## config.mk

```make
export PLATFORM = ihp-sg13g2
export DESIGN_NAME = uart_parser
export DESIGN_NICKNAME = d
export VERILOG_FILES = /design/src/rtl/dacq_ascii_pkg.sv /design/src/rtl/uart_dec_accum.sv /design/src/rtl/uart_parser.sv
export SDC_FILE = /design/constraint.sdc
export NUM_CORES = 1
export LEC_CHECK = 0
export BUFFER_PORTS_ARGS = -buffer_cell sg13g2_buf_2
export CAP_MARGIN = 10
export CORE_MARGIN = 20
export CORE_UTILIZATION = 45
export CTS_BUF_LIST = sg13g2_buf_4 sg13g2_buf_8 sg13g2_buf_16
export DETAILED_ROUTE_END_ITERATION = 8
export GPL_TIMING_DRIVEN = 0
export PLACE_DENSITY = 0.63
export SETUP_SLACK_MARGIN = 0.2
export SLEW_MARGIN = 20
export SYNTH_ARGS = -nofsm -noshare
export SYNTH_HDL_FRONTEND = slang
export SYNTH_HIERARCHICAL = 1
export SYNTH_SLANG_ARGS = --single-unit
export TNS_END_PERCENT = 20
```

## constraint.sdc

```tcl
create_clock -name clk -period 2.7 [get_ports clk]
set_input_delay 0.27 -clock clk [delete_from_list [all_inputs] [get_ports clk]]
set_output_delay 0.27 -clock clk [all_outputs]
set_load 0.01 [all_outputs]
```

## src/rtl/dacq_ascii_pkg.sv

```systemverilog
// Shared ASCII definitions for the data-acquisition UART path: character constants,
// type/id mapping, unit characters and the line-parser state encoding.
package dacq_ascii_pkg;

  localparam logic [7:0] ASCII_COLON      = 8'h3A;
  localparam logic [7:0] ASCII_CR         = 8'h0D;
  localparam logic [7:0] ASCII_LF         = 8'h0A;
  localparam logic [7:0] ASCII_DIGIT_BASE = 8'h30;

  localparam logic [7:0] UNIT_MILLI   = "m";
  localparam logic [7:0] UNIT_CELSIUS = "C";
  localparam logic [7:0] UNIT_COUNT   = "#";
  localparam logic [7:0] UNIT_SECOND  = "s";

  typedef enum logic [2:0] {
    ST_WAIT_TYPE,
    ST_WAIT_COLON,
    ST_DIGITS,
    ST_WAIT_CR,
    ST_WAIT_LF,
    ST_EMIT,
    ST_DISCARD
  } parse_state_t;

  function automatic logic type_valid(input logic [7:0] c);
    return (c == "V") || (c == "T") || (c == "B") || (c == "A") || (c == "R");
  endfunction

  function automatic logic [2:0] type_to_id(input logic [7:0] c);
    case (c)
      "T":     return 3'd1;
      "B":     return 3'd2;
      "A":     return 3'd3;
      "R":     return 3'd4;
      default: return 3'd0;
    endcase
  endfunction

  function automatic logic [7:0] id_to_type(input logic [2:0] id);
    case (id)
      3'd0:    return "V";
      3'd1:    return "T";
      3'd2:    return "B";
      3'd3:    return "A";
      3'd4:    return "R";
      default: return "?";
    endcase
  endfunction

  function automatic logic is_unit(input logic [7:0] c);
    return (c == UNIT_MILLI) || (c == UNIT_CELSIUS) || (c == UNIT_COUNT) || (c == UNIT_SECOND);
  endfunction

  function automatic logic is_digit(input logic [7:0] c);
    return (c >= ASCII_DIGIT_BASE) && (c <= ASCII_DIGIT_BASE + 8'd9);
  endfunction

endpackage

```

## src/rtl/uart_dec_accum.sv

```systemverilog
// Decimal accumulator: builds a 16-bit value one digit at a time and flags a digit
// that would exceed five digits or 65535 before it is applied.
module uart_dec_accum (
  input  logic        clk,
  input  logic        reset_n,
  input  logic        clear,
  input  logic        digit_valid,
  input  logic [3:0]  digit,
  output logic [15:0] acc,
  output logic        overflow,
  output logic [2:0]  ndig
);

  logic [19:0] next_acc;

  always_comb begin
    next_acc = ({4'b0000, acc} << 3) + ({4'b0000, acc} << 1) + {16'h0000, digit};
    overflow = digit_valid && ((ndig == 3'd5) || (next_acc > 20'd65535));
  end

  // An overflowing digit leaves acc untouched; the parser abandons the line anyway.
  always_ff @(posedge clk or negedge reset_n) begin
    if (!reset_n) begin
      acc  <= '0;
      ndig <= '0;
    end else if (clear) begin
      acc  <= '0;
      ndig <= '0;
    end else if (digit_valid && !overflow) begin
      acc  <= next_acc[15:0];
      ndig <= ndig + 3'd1;
    end
  end

endmodule

```

## src/rtl/uart_parser.sv

```systemverilog
// Parses "<type>:<digits>[unit][CR]LF" lines from a UART byte stream into one
// AXI4-Stream beat per valid line; malformed lines are dropped and counted.
module uart_parser
  import dacq_ascii_pkg::*;
(
  input  logic        clk,
  input  logic        reset_n,
  input  logic [7:0]  s_uart_tdata,
  input  logic        s_uart_tvalid,
  output logic        s_uart_tready,
  output logic [31:0] m_axis_tdata,
  output logic [2:0]  m_axis_tid,
  output logic        m_axis_tvalid,
  input  logic        m_axis_tready,
  output logic        parse_error,
  output logic [15:0] err_count
);

  parse_state_t state;
  logic [2:0]   id;
  logic [15:0]  acc;
  logic [2:0]   ndig;
  logic         overflow;
  logic         accept;
  logic         byte_is_cr;
  logic         byte_is_lf;
  logic         bad_byte;
  logic         line_done;
  logic         digit_valid;
  logic         acc_clear;

  assign accept     = s_uart_tvalid && s_uart_tready;
  assign byte_is_cr = (s_uart_tdata == ASCII_CR);
  assign byte_is_lf = (s_uart_tdata == ASCII_LF);

  assign digit_valid = accept && (state == ST_DIGITS) && is_digit(s_uart_tdata);
  assign acc_clear   = accept && (state == ST_WAIT_COLON) && (s_uart_tdata == ASCII_COLON);

  uart_dec_accum u_accum (
    .clk         (clk),
    .reset_n     (reset_n),
    .clear       (acc_clear),
    .digit_valid (digit_valid),
    .digit       (s_uart_tdata[3:0]),
    .acc         (acc),
    .overflow    (overflow),
    .ndig        (ndig)
  );

  always_comb begin
    // NOTE: default assigned before the case so no path leaves bad_byte unassigned (no latch).
    bad_byte = 1'b0;
    case (state)
      ST_WAIT_TYPE:  bad_byte = !type_valid(s_uart_tdata) && !byte_is_cr && !byte_is_lf;
      ST_WAIT_COLON: bad_byte = (s_uart_tdata != ASCII_COLON);
      ST_DIGITS:
        if (is_digit(s_uart_tdata)) bad_byte = overflow;
        else bad_byte = (ndig == 3'd0) ||
                        !(is_unit(s_uart_tdata) || byte_is_cr || byte_is_lf);
      ST_WAIT_CR:    bad_byte = !byte_is_cr && !byte_is_lf;
      ST_WAIT_LF:    bad_byte = !byte_is_lf;
      default:       bad_byte = 1'b0;
    endcase
  end

  assign line_done = accept && !bad_byte && byte_is_lf &&
                     ((state == ST_DIGITS) || (state == ST_WAIT_CR) || (state == ST_WAIT_LF));

  // NOTE: non-blocking assignments so every register samples pre-edge values together.
  always_ff @(posedge clk or negedge reset_n) begin
    if (!reset_n) begin
      state         <= ST_WAIT_TYPE;
      id            <= '0;
      s_uart_tready <= 1'b0;
      m_axis_tvalid <= 1'b0;
      m_axis_tdata  <= '0;
      m_axis_tid    <= '0;
      parse_error   <= 1'b0;
      err_count     <= '0;
    end else begin
      parse_error <= accept && bad_byte;
      if (accept && bad_byte && (err_count != 16'hFFFF))
        err_count <= err_count + 16'd1;

      if (state == ST_EMIT) begin
        // Input stays closed until the beat is taken, so the handshake cycle accepts no byte.
        if (m_axis_tready) begin
          state         <= ST_WAIT_TYPE;
          m_axis_tvalid <= 1'b0;
          s_uart_tready <= 1'b1;
        end
      end else if (line_done) begin
        state         <= ST_EMIT;
        m_axis_tvalid <= 1'b1;
        m_axis_tdata  <= {16'h0000, acc};
        m_axis_tid    <= id;
        s_uart_tready <= 1'b0;
      end else begin
        s_uart_tready <= 1'b1;
        if (accept) begin
          if (bad_byte) begin
            state <= byte_is_lf ? ST_WAIT_TYPE : ST_DISCARD;
          end else begin
            case (state)
              ST_WAIT_TYPE:
                if (type_valid(s_uart_tdata)) begin
                  id    <= type_to_id(s_uart_tdata);
                  state <= ST_WAIT_COLON;
                end
              ST_WAIT_COLON: state <= ST_DIGITS;
              ST_DIGITS:
                if (is_unit(s_uart_tdata)) state <= ST_WAIT_CR;
                else if (byte_is_cr)       state <= ST_WAIT_LF;
              ST_WAIT_CR:
                if (byte_is_cr) state <= ST_WAIT_LF;
              ST_DISCARD:
                if (byte_is_lf) state <= ST_WAIT_TYPE;
              default: ;
            endcase
          end
        end
      end
    end
  end

endmodule

```

Word-level counts from Yosys, hierarchy flattened
Index checks and enable logic that the tools add are counted.

cells by class
  add/subtract/negate cells = 4
  $lt $le $gt $ge = 3
  eq/ne operators = 24
  multiplexer cells = 24
  bitwise gates (word level) = 3
  reduce and logical (&&, ||, !) cells = 45

operators with widths
  operator                 count
  $eq A8 B7 Y1 const B     8
  $mux W3                  12
  $mux W16                 2
  $add A19 B17 Y20         1
  $add A20 B4 Y20          1
  $gt A20 B16 Y1 const B   1
  $add A16 B1 Y16 const B  1
  $eq A8 B4 Y1 const B     2
  $eq A8 B6 Y1 const B     2
  $logic_and A1 B1 Y1      16
  $ne A16 B16 Y1 const B   1
  $pmux W3 S5              1
  $logic_or A1 B1 Y1       13
  $eq A3 B3 Y1 const B     4
  $pmux W3 S4              1
  $ne A5 B5 Y1 const B     2
  $ge A8 B6 Y1 const B     1
  $le A8 B6 Y1 const B     1
  $ne A8 B6 Y1 const B     1
  $reduce_bool A8 Y1       1
  $mux W1                  7
  $eq A3 B2 Y1 const B     2
  $logic_not A1 Y1         6
  $logic_not A3 Y1         2
  other kinds (10)         14

storage, ports and cells
  bits in registers = 63
  input port bits = 12
  word-level logic and storage cells = 113

Logic depth before layout (Yosys ltp)
Gate-level depths: netlist (run 1).

  depth in word-level cells = 16
  depth in mapped cells = 21
  mapped depth without buffers = 15

Modules after synthesis
Netlist (run 1), hierarchy kept.

modules (own cells, without submodules)
  module          instances  cells an instance  area an instance (um^2)  seq. area each (um^2)
  uart_dec_accum  1          465                5517.1                   930.8
  uart_parser     1          252                4394.3                   2155.5

Least setup slack after synthesis (run 1)
No wires, ideal clock.

  path kind = in2reg
  from = input s_uart_tdata[2]
  to = register err_count[14]
  setup time = 119 ps
  arrival = 2358 ps
  data required time = 2581 ps
  path slack = 223 ps
  stages = 19
  buffers on the path = 4
  path through = buf_2 xor2_1 and4_1 nand3_1 nand3_1 a21oi_1 o21ai_1 mux2_1 buf_4 buf_4 nor3_1 nor2b_1 inv_1 mux2_1 o21ai_1 nand3b_1 buf_4 nand4_1 mux2_1

RTL lines
  item                                                              RTL line                                    text
  start, declared                                                   uart_parser.sv:8                            input logic [7:0] s_uart_tdata,
  $add A20 B4 Y20 (tied with other cells)                           uart_dec_accum.sv:17                        next_acc = ({4'b0000, acc} << 3) + ({4'b0000, acc} << 1) + {16'h0000, digit};
  $gt A20 B16 Y1 / $logic_and A1 B1 Y1 (equally long branches)      uart_dec_accum.sv:18, dacq_ascii_pkg.sv:55
  $logic_or A1 B1 Y1 / $logic_and A1 B1 Y1 (equally long branches)  uart_dec_accum.sv:18, uart_parser.sv:36
  $logic_and A1 B1 Y1 *                                             uart_dec_accum.sv:18                        overflow = digit_valid && ((ndig == 3'd5) || (next_acc > 20'd65535));
  via overflow                                                      uart_parser.sv:23                           logic overflow;
  $mux W1 *                                                         uart_parser.sv:57                           if (is_digit(s_uart_tdata)) bad_byte = overflow;
  $pmux W1 S5 *                                                     uart_parser.sv:53                           case (state)
  $logic_and A1 B1 Y1 * (2 in a row)                                uart_parser.sv:82                           if (accept && bad_byte && (err_count != 16'hFFFF))
  end signal, assigned                                              uart_parser.sv:83                           err_count <= err_count + 16'd1;
  end, declared                                                     uart_parser.sv:16                           output logic [15:0] err_count

Mark *: on every way through the listed nets, which the timed path passes. The rest lies on a longest branch.
A chain may end at the register's enable or synchronous reset.

Worst setup path after layout (run 1)
  from = register u_accum.acc[2]
  to = register u_accum.acc[10]

on the way
  cells in the longest elaborated chain, start to end = 8

RTL lines
  item                                 RTL line              text
  start, declared                      uart_dec_accum.sv:9   output logic [15:0] acc,
  start signal, assigned               uart_dec_accum.sv:30  acc <= next_acc[15:0];
  $add A19 B17 Y20 *                   uart_dec_accum.sv:17
  $add A20 B4 Y20 *                    uart_dec_accum.sv:17
  $gt A20 B16 Y1                       uart_dec_accum.sv:18
  $logic_or A1 B1 Y1                   uart_dec_accum.sv:18
  $logic_and A1 B1 Y1                  uart_dec_accum.sv:18
  $logic_not A1 Y1                     uart_dec_accum.sv:29  end else if (digit_valid && !overflow) begin
  $logic_and A1 B1 Y1                  uart_dec_accum.sv:29
  $reduce_bool A2 Y1 (no source line)  -

Mark *: on every way between the ends. The rest lies on a longest branch, timed or not. The select of a mux whose other input is x is not followed.

==> out/qor.csv, run 1 <==
metric;value;unit
Total Routing Usage GR;9.27;%
post-synthesis cell type count;39;
GPL Wtd Cong;0.537;
Largest stage delay, worst path;0.19;ns
routed vias/inst;6.60;
num rows;38;
DR WL Metal4;2470;um
later-pin clock latency in the skew report;0.29;ns
crit-path most repeated cell;buf_1;
initial DRC count;477;
RSZ-0062 raised after global routing;true;
Final Net Count;963;
DRT Metal2 WL;13100;um
cts bufs inserted;17;
total power;3.31;mW
root buf cell;buf_8;
Setup Crit Path Kind;flop to flop;
top cell type's share of synthesized area;31.1;%
placed cell count;839;
area grow syn2layout;35.7;%
Worst Path Required;2.87;ns
Final Worst Setup Slack;-0.327;ns
Vert. Die Dim;188;um
Layout Cells excl Fill;950;
Core Area;21200;um^2
synth warn;4;
top cells by area, synth;dfrbpq_1 (31%), o21ai_1 (7.6%), mux2_1 (5.3%), a21oi_1 (4.6%), xnor2_1 (4.5%);
Initial Utilization;46.7;%
Pwr per Cell Area;246;nW/um^2
sequential share of the synthesized area;31.1;%
clock buffer depth;2;
cell area after placement;10900;um^2
fin area;13500;um^2
detailed placer's ending HPWL;18400;um
startpoint types;flop;
CTS tree;done;
Fin. Hold Viols;0;
Residual DRC;0;
Pleak;610;nW
hold_ws;0.246;ns
FF+latch count, synth;63;
Die ar.;35500;um^2
WP data arrival;3.19;ns
tapcell count;0;
1st-pass router iterations;7;
GR Overflow Total;0;
Total Wirelength;26000;um
CP Capture Type;flop;
HP Class;input port to flop;
port bufs;49;
clock slew at reported path FFs;0.03;ns
# diodes;0;
status;finished with violations;
ratio of cells with drive above 1 in the final layout;21.9;%
Slowest-stage cell, CP;dfrbpq_2;
CP max FO;6;
min-delay src;s_uart_tdata[1];
Worst-Margin Slew;0.429;ns
Worst Skew;0.00522;ns
top cell type by total area after synthesis;dfrbpq_1;
mean area per synthesized cell;13.8;um^2
pins over their fanout limit;1;
Die X;188;um
initial antenna violation count;0;
slew margin rel.;82.9;%
VDD IR max;0.00638;V
largest net degree at the start of global routing;17;
DR WL/cell;27.3;um
failing checks;max-fanout violations, negative setup slack;
post-synthesis cell area;9910;um^2
Final ANT Viol Nets;0;
Slew Limit Fails;0;
vias in the first global route;5879;
clk sinks;63;
IO Pins;66;
worst r2r src;u_accum/acc[2]$_DFFE_PN0P_;
first-pass GRT wire length;39000;um
achievable frequency;330;MHz
Vias;6272;
Final Cycle Share;112;%
Tmin final;3.03;ns
number of max-cap violations;0;
WL Metal3;10400;um
endpoints failing setup;39;
CTS H-tree lvls;4;
critical path launch point;u_accum/acc[2]$_DFFE_PN0P_;
cell count after synthesis;717;
## path summary, 6_finish.rpt
path                                                     to  slack [ns]  depth (start not counted)
worst min-delay path                      id[0]$_DFFE_PN0P_        0.25                          3
worst min register to register     err_count[4]$_DFFE_PN0P_        0.29                          1
worst max-delay path            u_accum/acc[10]$_DFFE_PN0P_       -0.33                         35
worst max register to register  u_accum/acc[10]$_DFFE_PN0P_       -0.33                         35
max in group asynchronous       m_axis_tdata[6]$_DFFE_PN0P_        1.79                          4
min in group asynchronous       u_accum/acc[11]$_DFFE_PN0P_        0.33                          2
## cell usage after synthesis
cell type  instances
buf_4             12
o21ai_1           83
nand2b_1          27
nor2_1            41
nor3_1            13
nor4_1            10
mux2_2             1
nand3_1           29
nand4_1           22
and3_2             1
buf_16             2
and4_1             6
or3_1             12
buf_8              8
or4_1              2
a21oi_2            1
or2_1              9
and3_1            13
tielo              1
a21o_1            16
buf_1             31
dfrbpq_1          63
nor2b_1           20
and2_1            19
mux2_1            29
xnor2_1           31
nor2_2             1
nand2_1           48
a22oi_1           18
nand3b_1          19
nor3_2             1
inv_2              1
inv_1             29
a221oi_1          12
a21oi_1           50
buf_2             22
xor2_1            11
and2_2             1
nor4_2             2
## sequential cells by signal, summed over array words and instances, names as in the netlist
signal,cells
m_axis_tdata,16
s_uart_tready,1
err_count,16
m_axis_tvalid,1
state,3
m_axis_tid,3
parse_error,1
u_accum/ndig,3
u_accum/acc,16
id,3
## report_power, final
part	internal [mW]	switching, mW
logic	0.382	0.316
registers	1.35	0.0355
clock network	0.886	0.338
total	2.62	0.690
## per-stage QoR
| step | utilization (%) | TNS, ns | worst slack, ns |
|---|---|---|---|
| 4_1_cts | 60.6 | -0.0408 | -0.0179 |
| 5_1_grt | 63.3 | -9.72 | -0.483 |
| 2_1_floorplan | - | 0 | 0.223 |
| 6_report | 63.3 | -3.56 | -0.327 |
| 3_3_place_gp | 49.3 | -11.67 | -0.346 |
| 3_5_place_dp | 51.3 | -36.79 | -1.10 |
## cell type report
type | instances | area, um^2
multi-input combinational | 548 | 5880
buffer | 75 | 1190
inverter | 30 | 167
timing repair buffer | 200 | 2240
fill | 1060 | 7780
sequential | 63 | 3100
clock inverter | 1 | 5.44
tie | 16 | 116
clock buffer | 17 | 749
## logic make-up (layout without fill, tap and decap cells)
family / after synthesis / in the layout / synth area share [%]
AOI/OAI and AO/OA: 180 / 180 / 18.1
buffers and inverters: 105 / 323 / 10.5
muxes: 30 / 30 / 5.51
xor gates and xnor gates: 42 / 42 / 6.15
and+or+nand+nor: 296 / 296 / 28.5
DFF: 63 / 63 / 31.1
other: 1 / 16 / 0.0732
## metal layers
metal,part of all wire [%],global-route usage [%],vias to the layer above
Metal2,50,24.2,2864
Metal3,40,13.4,387
Metal5,0.062,0,-
Metal1,-,-,3012
Metal4,9.5,0.827,9
## placed cells by master, fill, tap and decap left out, types with 11 or more instances in the layout
cell type	instances
a221oi_1	12
o21ai_1	83
nor3_1	12
and3_1	13
or3_1	12
buf_1	126
a22oi_1	18
dfrbpq_1	53
nand4_1	22
xnor2_1	31
tielo	16
nor2b_1	19
nand3b_1	19
buf_2	85
xor2_1	11
buf_16	32
inv_1	29
a21oi_1	43
nand3_1	29
and2_1	19
a21o_1	16
buf_8	36
buf_4	13
nor2_1	36
mux2_1	28
nand2b_1	27
nand2_1	43
## what timing repair did
item	CTS	global route
setup buffers	65	28
pin swaps	32	30
gates resized for setup	117	45
hold buffers	0	0
setup endpoints to repair	56	54
## critical path, delay by kind of cell, from the launching register on
kind	cells	cell delay, ns
compound gates	3	0.38
buf+inv	28	1.99
mux	1	0.15
flops	1	0.19
simple gates	3	0.18
Note: power is estimated with default switching activity, not from simulation.
==> run 2: changes to the inputs <==
==> constraint.sdc (replaced) <==
create_clock -name clk -period 3.3 [get_ports clk]
set_input_delay 0.33 -clock clk [delete_from_list [all_inputs] [get_ports clk]]
set_output_delay 0.33 -clock clk [all_outputs]
set_load 0.01 [all_outputs]
==> out/qor.csv, run 2 (synthesized netlist as in run 1, its figures left out) <==
metric;value;unit
Total Routing Usage GR;8.73;%
IO Pins;66;
status;finished with violations;
cell area after placement;10900;um^2
Final Net Count;896;
Vert. Die Dim;188;um
cts bufs inserted;17;
commonest cells after routing, fill and taps aside;buf_1 (83), o21ai_1 (83), buf_2 (80), dfrbpq_1 (60);
largest net degree at the start of global routing;17;
Final Worst Setup Slack;0.324;ns
clock slew at reported path FFs;0.03;ns
root buf cell;buf_8;
hold depth;1;
FF+latch area;3090;um^2
Setup Crit Path Kind;flop to flop;
1st-pass router iterations;5;
Die ar.;35500;um^2
later-pin clock latency in the skew report;0.29;ns
initial antenna violation count;0;
Final Cycle Share;90.2;%
VDD IR max;0.00440;V
fin area;12200;um^2
WL Metal3;9870;um
routed vias/inst;6.62;
detailed placer's ending HPWL;18400;um
CP max FO;8;
clock buffer depth;2;
vias in the first global route;5676;
Vias;5846;
Slew Limit Fails;0;
Final ANT Viol Nets;0;
DR WL Metal4;1480;um
slew margin rel.;83.2;%
DRT Metal2 WL;12200;um
pre-CTS setup slack;-0.496;ns
worst path cell trace;buf_4 -> buf_4 -> buf_2 -> buf_4 -> nand3_1 -> a21oi_2 -> inv_1 -> a221oi_1 -> a21oi_2 -> o21ai_1 -> mux2_1 -> buf_4 -> buf_4 -> buf_4 -> nor3_2 -> nor2b_1 -> inv_1 -> nand2b_1 -> a21o_1 -> a21oi_2 -> nand2_2 -> buf_8 -> buf_8 -> mux2_1;
largest registers;err_count (16), m_axis_tdata (16), u_accum/acc (16);
area of the multi-input gates;5840;um^2
port bufs;49;
clk sinks;63;
Worst-Margin Slew;0.422;ns
startpoint types;flop;
Tmin final;2.98;ns
# diodes;0;
Residual DRC;0;
achievable frequency;336;MHz
tapcell count;0;
Fin. Hold Viols;0;
Slowest-stage cell, CP;a221oi_1;
area grow syn2layout;23.0;%
Initial Utilization;46.7;%
Fillers;1159;
number of max-cap violations;0;
HP Class;flop to flop;
first-pass GRT wire length;36800;um
Die X;188;um
Post-CTS Hold Fix Bufs;0;
CTS H-tree lvls;4;
GR Overflow Total;0;
Max Used Layer;Metal5;
Worst Skew;0.00582;ns
Pleak;650;nW
GPL Wtd Cong;0.537;
Largest stage delay, worst path;0.23;ns
initial DRC count;439;
pins over their fanout limit;1;
ratio of cells with drive above 1 in the final layout;18.9;%
RSZ-0062 raised after global routing;true;
endpoints failing setup;0;
DR WL/cell;26.8;um
Pwr per Cell Area;213;nW/um^2
WP data arrival;3.15;ns
Total Wirelength;23600;um
failing checks;max-fanout violations;
num rows;38;
crit-path most repeated cell;buf_4;
Core Area;21200;um^2
Worst Path Required;3.47;ns
R2R cell count;24;
CP Capture Type;flop;
CTS tree;done;
[run 2: final cells by class]
class	count	share of cell area [%]
multi-input cells	548	47.9
plain buffers	75	7.87
tie cells	16	0.952
clock inverters	1	0.0446
clock buffers	17	6.15
flip-flops and latches	63	25.4
inverters	30	1.37
repair buffers	133	10.4
[run 2: per-layer routing]
| layer | vias up | GRT usage, % |
|---|---|---|
| Metal1 | 2877 | - |
| Metal2 | 2674 | 22.8 |
| Metal3 | 285 | 13.1 |
| Metal4 | 10 | 0.213 |
| Metal5 | - | 0 |
[run 2: power by group]
group / switching [mW] / total (mW) / internal (mW)
clock: 0.275 / 1.00 / 0.725
combinational: 0.241 / 0.463 / 0.222
sequential: 0.0287 / 1.13 / 1.11
[run 2: worst paths after layout]
path / start / to / slack [ns]
min: err_count[4]$_DFFE_PN0P_ / err_count[4]$_DFFE_PN0P_ / 0.29
max in group asynchronous: reset_n / m_axis_tdata[9]$_DFFE_PN0P_ / 2.32
max reg2reg: u_accum/acc[6]$_DFFE_PN0P_ / m_axis_tdata[13]$_DFFE_PN0P_ / 0.32
min in group asynchronous: reset_n / u_accum/acc[11]$_DFFE_PN0P_ / 0.39
min reg2reg: err_count[4]$_DFFE_PN0P_ / err_count[4]$_DFFE_PN0P_ / 0.29
max: u_accum/acc[6]$_DFFE_PN0P_ / m_axis_tdata[13]$_DFFE_PN0P_ / 0.32
[run 2: stage by stage]
stage	setup TNS, ns	utilization, %	hold WS [ns]	cells	power [mW]
final	0	57.4	0.290	883	2.60
after global routing	0	57.4	0.273	883	2.68
after CTS	0	55.7	0.270	866	2.56
after detailed placement	-12.27	51.3	0.286	839	1.53
after global placement	0	49.3	0.282	781	1.50
after floorplan	0	-	0.291	732	1.40
[run 2: worst max-delay path, delay by kind of cell, from the launching register on]
kind,cells,cell delay [ns]
AND/OR/NAND/NOR,5,0.45
multiplexers,2,0.31
flip-flops,1,0.20
AO/OA/AOI/OAI,6,0.87
buffers and inverters,11,1.02
[run 2: timing repair]
item                                    4_1_cts  5_1_grt
gates resized for setup                      32       42
endpoints found under the setup margin       41       40
setup buffers                                 9       17
cloned                                        0        0
pin swaps                                     7       14
==> run 3: changes to the inputs <==
--- a/config.mk
+++ b/config.mk
@@ -11,7 +11,7 @@
 export CORE_UTILIZATION = 45
 export CTS_BUF_LIST = sg13g2_buf_4 sg13g2_buf_8 sg13g2_buf_16
 export DETAILED_ROUTE_END_ITERATION = 8
-export GPL_TIMING_DRIVEN = 0
+export GPL_TIMING_DRIVEN = 1
 export PLACE_DENSITY = 0.63
 export SETUP_SLACK_MARGIN = 0.2
 export SLEW_MARGIN = 20
==> out/qor.csv, run 3 (synthesized netlist as in run 1, its figures left out) <==
metric;value;unit
port bufs;49;
Vert. Die Dim;188;um
Setup Crit Path Kind;flop to flop;
IO Pins;66;
largest net degree at the start of global routing;17;
pre-CTS setup slack;0.341;ns
Final Net Count;822;
Residual DRC;0;
# diodes;0;
startpoint types;flop;
Final Cycle Share;86.4;%
area grow syn2layout;11.1;%
Post-CTS Hold Fix Bufs;0;
failing checks;max-fanout violations;
WP data arrival;3.03;ns
CTS tree;done;
final setup TNS;0;ns
Final Worst Setup Slack;0.447;ns
cts bufs inserted;17;
Slew Limit Fails;0;
Tmin final;2.85;ns
area of the multi-input gates;5800;um^2
Worst Path Required;3.47;ns
Core Area;21200;um^2
DR WL/cell;25.3;um
clock buffer depth;2;
R2R Setup Slk;0.45;ns
Die ar.;35500;um^2
Worst Skew;0.00326;ns
Max Used Layer;Metal5;
endpoints failing setup;0;
CP max FO;8;
DRT Metal2 WL;11000;um
placed cell count;782;
GR Overflow Total;0;
commonest cells after routing, fill and taps aside;o21ai_1 (83), buf_1 (75), dfrbpq_1 (61), buf_2 (58), a21oi_1 (49);
most common cell after layout, fill and taps aside;o21ai_1;
CP Capture Type;flop;
initial DRC count;460;
FF+latch area;3090;um^2
GPL Wtd Cong;0.539;
ratio of cells with drive above 1 in the final layout;11.4;%
1st-pass router iterations;4;
DR WL Metal4;625;um
routed vias/inst;6.70;
status;finished with violations;
Layout Cells excl Fill;809;
WL Metal3;8870;um
clock slew at reported path FFs;0.03;ns
vias in the first global route;5329;
R2R cell count;19;
first-pass GRT wire length;33200;um
Pwr per Cell Area;229;nW/um^2
Initial Utilization;46.7;%
Worst-Margin Slew;0.346;ns
largest registers;err_count (16), m_axis_tdata (16), u_accum/acc (16);
Total Wirelength;20500;um
CTS H-tree lvls;4;
Die X;188;um
HP Class;input port to async pin;
Vias;5421;
num rows;38;
Pleak;696;nW
number of max-cap violations;0;
RSZ-0062 raised after global routing;false;
Final ANT Viol Nets;0;
later-pin clock latency in the skew report;0.29;ns
clk sinks;63;
Fillers;1237;
Fin. Hold Viols;0;
root buf cell;buf_8;
detailed placer's ending HPWL;16200;um
initial antenna violation count;0;
tapcell count;0;
VDD IR max;0.00397;V
pins over their fanout limit;1;
slew margin rel.;86.2;%
achievable frequency;351;MHz
Total Routing Usage GR;7.77;%
==> run 3: routing by layer <==
| metal | vias to the layer above | track usage (%) |
|---|---|---|
| Metal2 | 2535 | 20.1 |
| Metal4 | 6 | 0 |
| Metal3 | 159 | 11.9 |
| Metal5 | - | 0 |
| Metal1 | 2721 | - |
==> run 3: path summary, 6_finish.rpt <==
path                                                  from                         end
worst max-delay path            u_accum/acc[9]$_DFFE_PN0P_   err_count[14]$_DFFE_PN0P_
worst min-delay path                               reset_n   err_count[15]$_DFFE_PN0P_
worst max register to register  u_accum/acc[9]$_DFFE_PN0P_   err_count[14]$_DFFE_PN0P_
min in group clk                           s_uart_tdata[0]  u_accum/acc[0]$_DFFE_PN0P_
max in group asynchronous                          reset_n  u_accum/acc[6]$_DFFE_PN0P_
worst min register to register    err_count[4]$_DFFE_PN0P_    err_count[4]$_DFFE_PN0P_
==> run 3: report_power, final <==
part	switching [mW]	internal (mW)
combinational	0.201	0.171
clock	0.279	0.725
sequential	0.0399	1.11
total	0.520	2.00
==> run 3: what timing repair did <==
action / 4_1_cts / 5_1_grt
resized for setup: 0 / 9
endpoints found under the setup margin: 0 / 36
setup buffers: 0 / 9
==> run 3: through the flow <==
stage	power (mW)	hold slack, ns	util (%)	area [um^2]
after floorplan	1.40	0.291	-	10000
after global placement	1.49	0.283	47.8	10100
after detailed placement	1.49	0.290	47.8	10100
after CTS	2.50	0.235	51.3	10900
after global routing	2.60	0.235	51.9	11000
final	2.52	0.256	51.9	11000
==> run 3: layout make-up <==
class	instances	share of cell area, %
clock buffer	17	6.80
multi-input combinational	548	52.7
inverter	30	1.50
sequential	63	28.1
clock inverter	1	0.0494
timing repair buffer	134	9.85
tie	16	1.05
==> run 3: worst max-delay path, stage by stage (launching register included) <==
cell      delay, ns
dfrbpq_1       0.26
buf_1          0.18
buf_1          0.19
nand3b_1       0.12
o21ai_1        0.07
nand2_1        0.08
a221oi_1       0.21
a21oi_1        0.15
o21ai_1        0.14
mux2_1         0.14
nor3_1         0.05
nor2b_1        0.06
inv_1          0.05
mux2_1         0.11
o21ai_1        0.19
nand3b_1       0.13
buf_4          0.12
buf_1          0.13
nand4_1        0.19
mux2_1         0.17
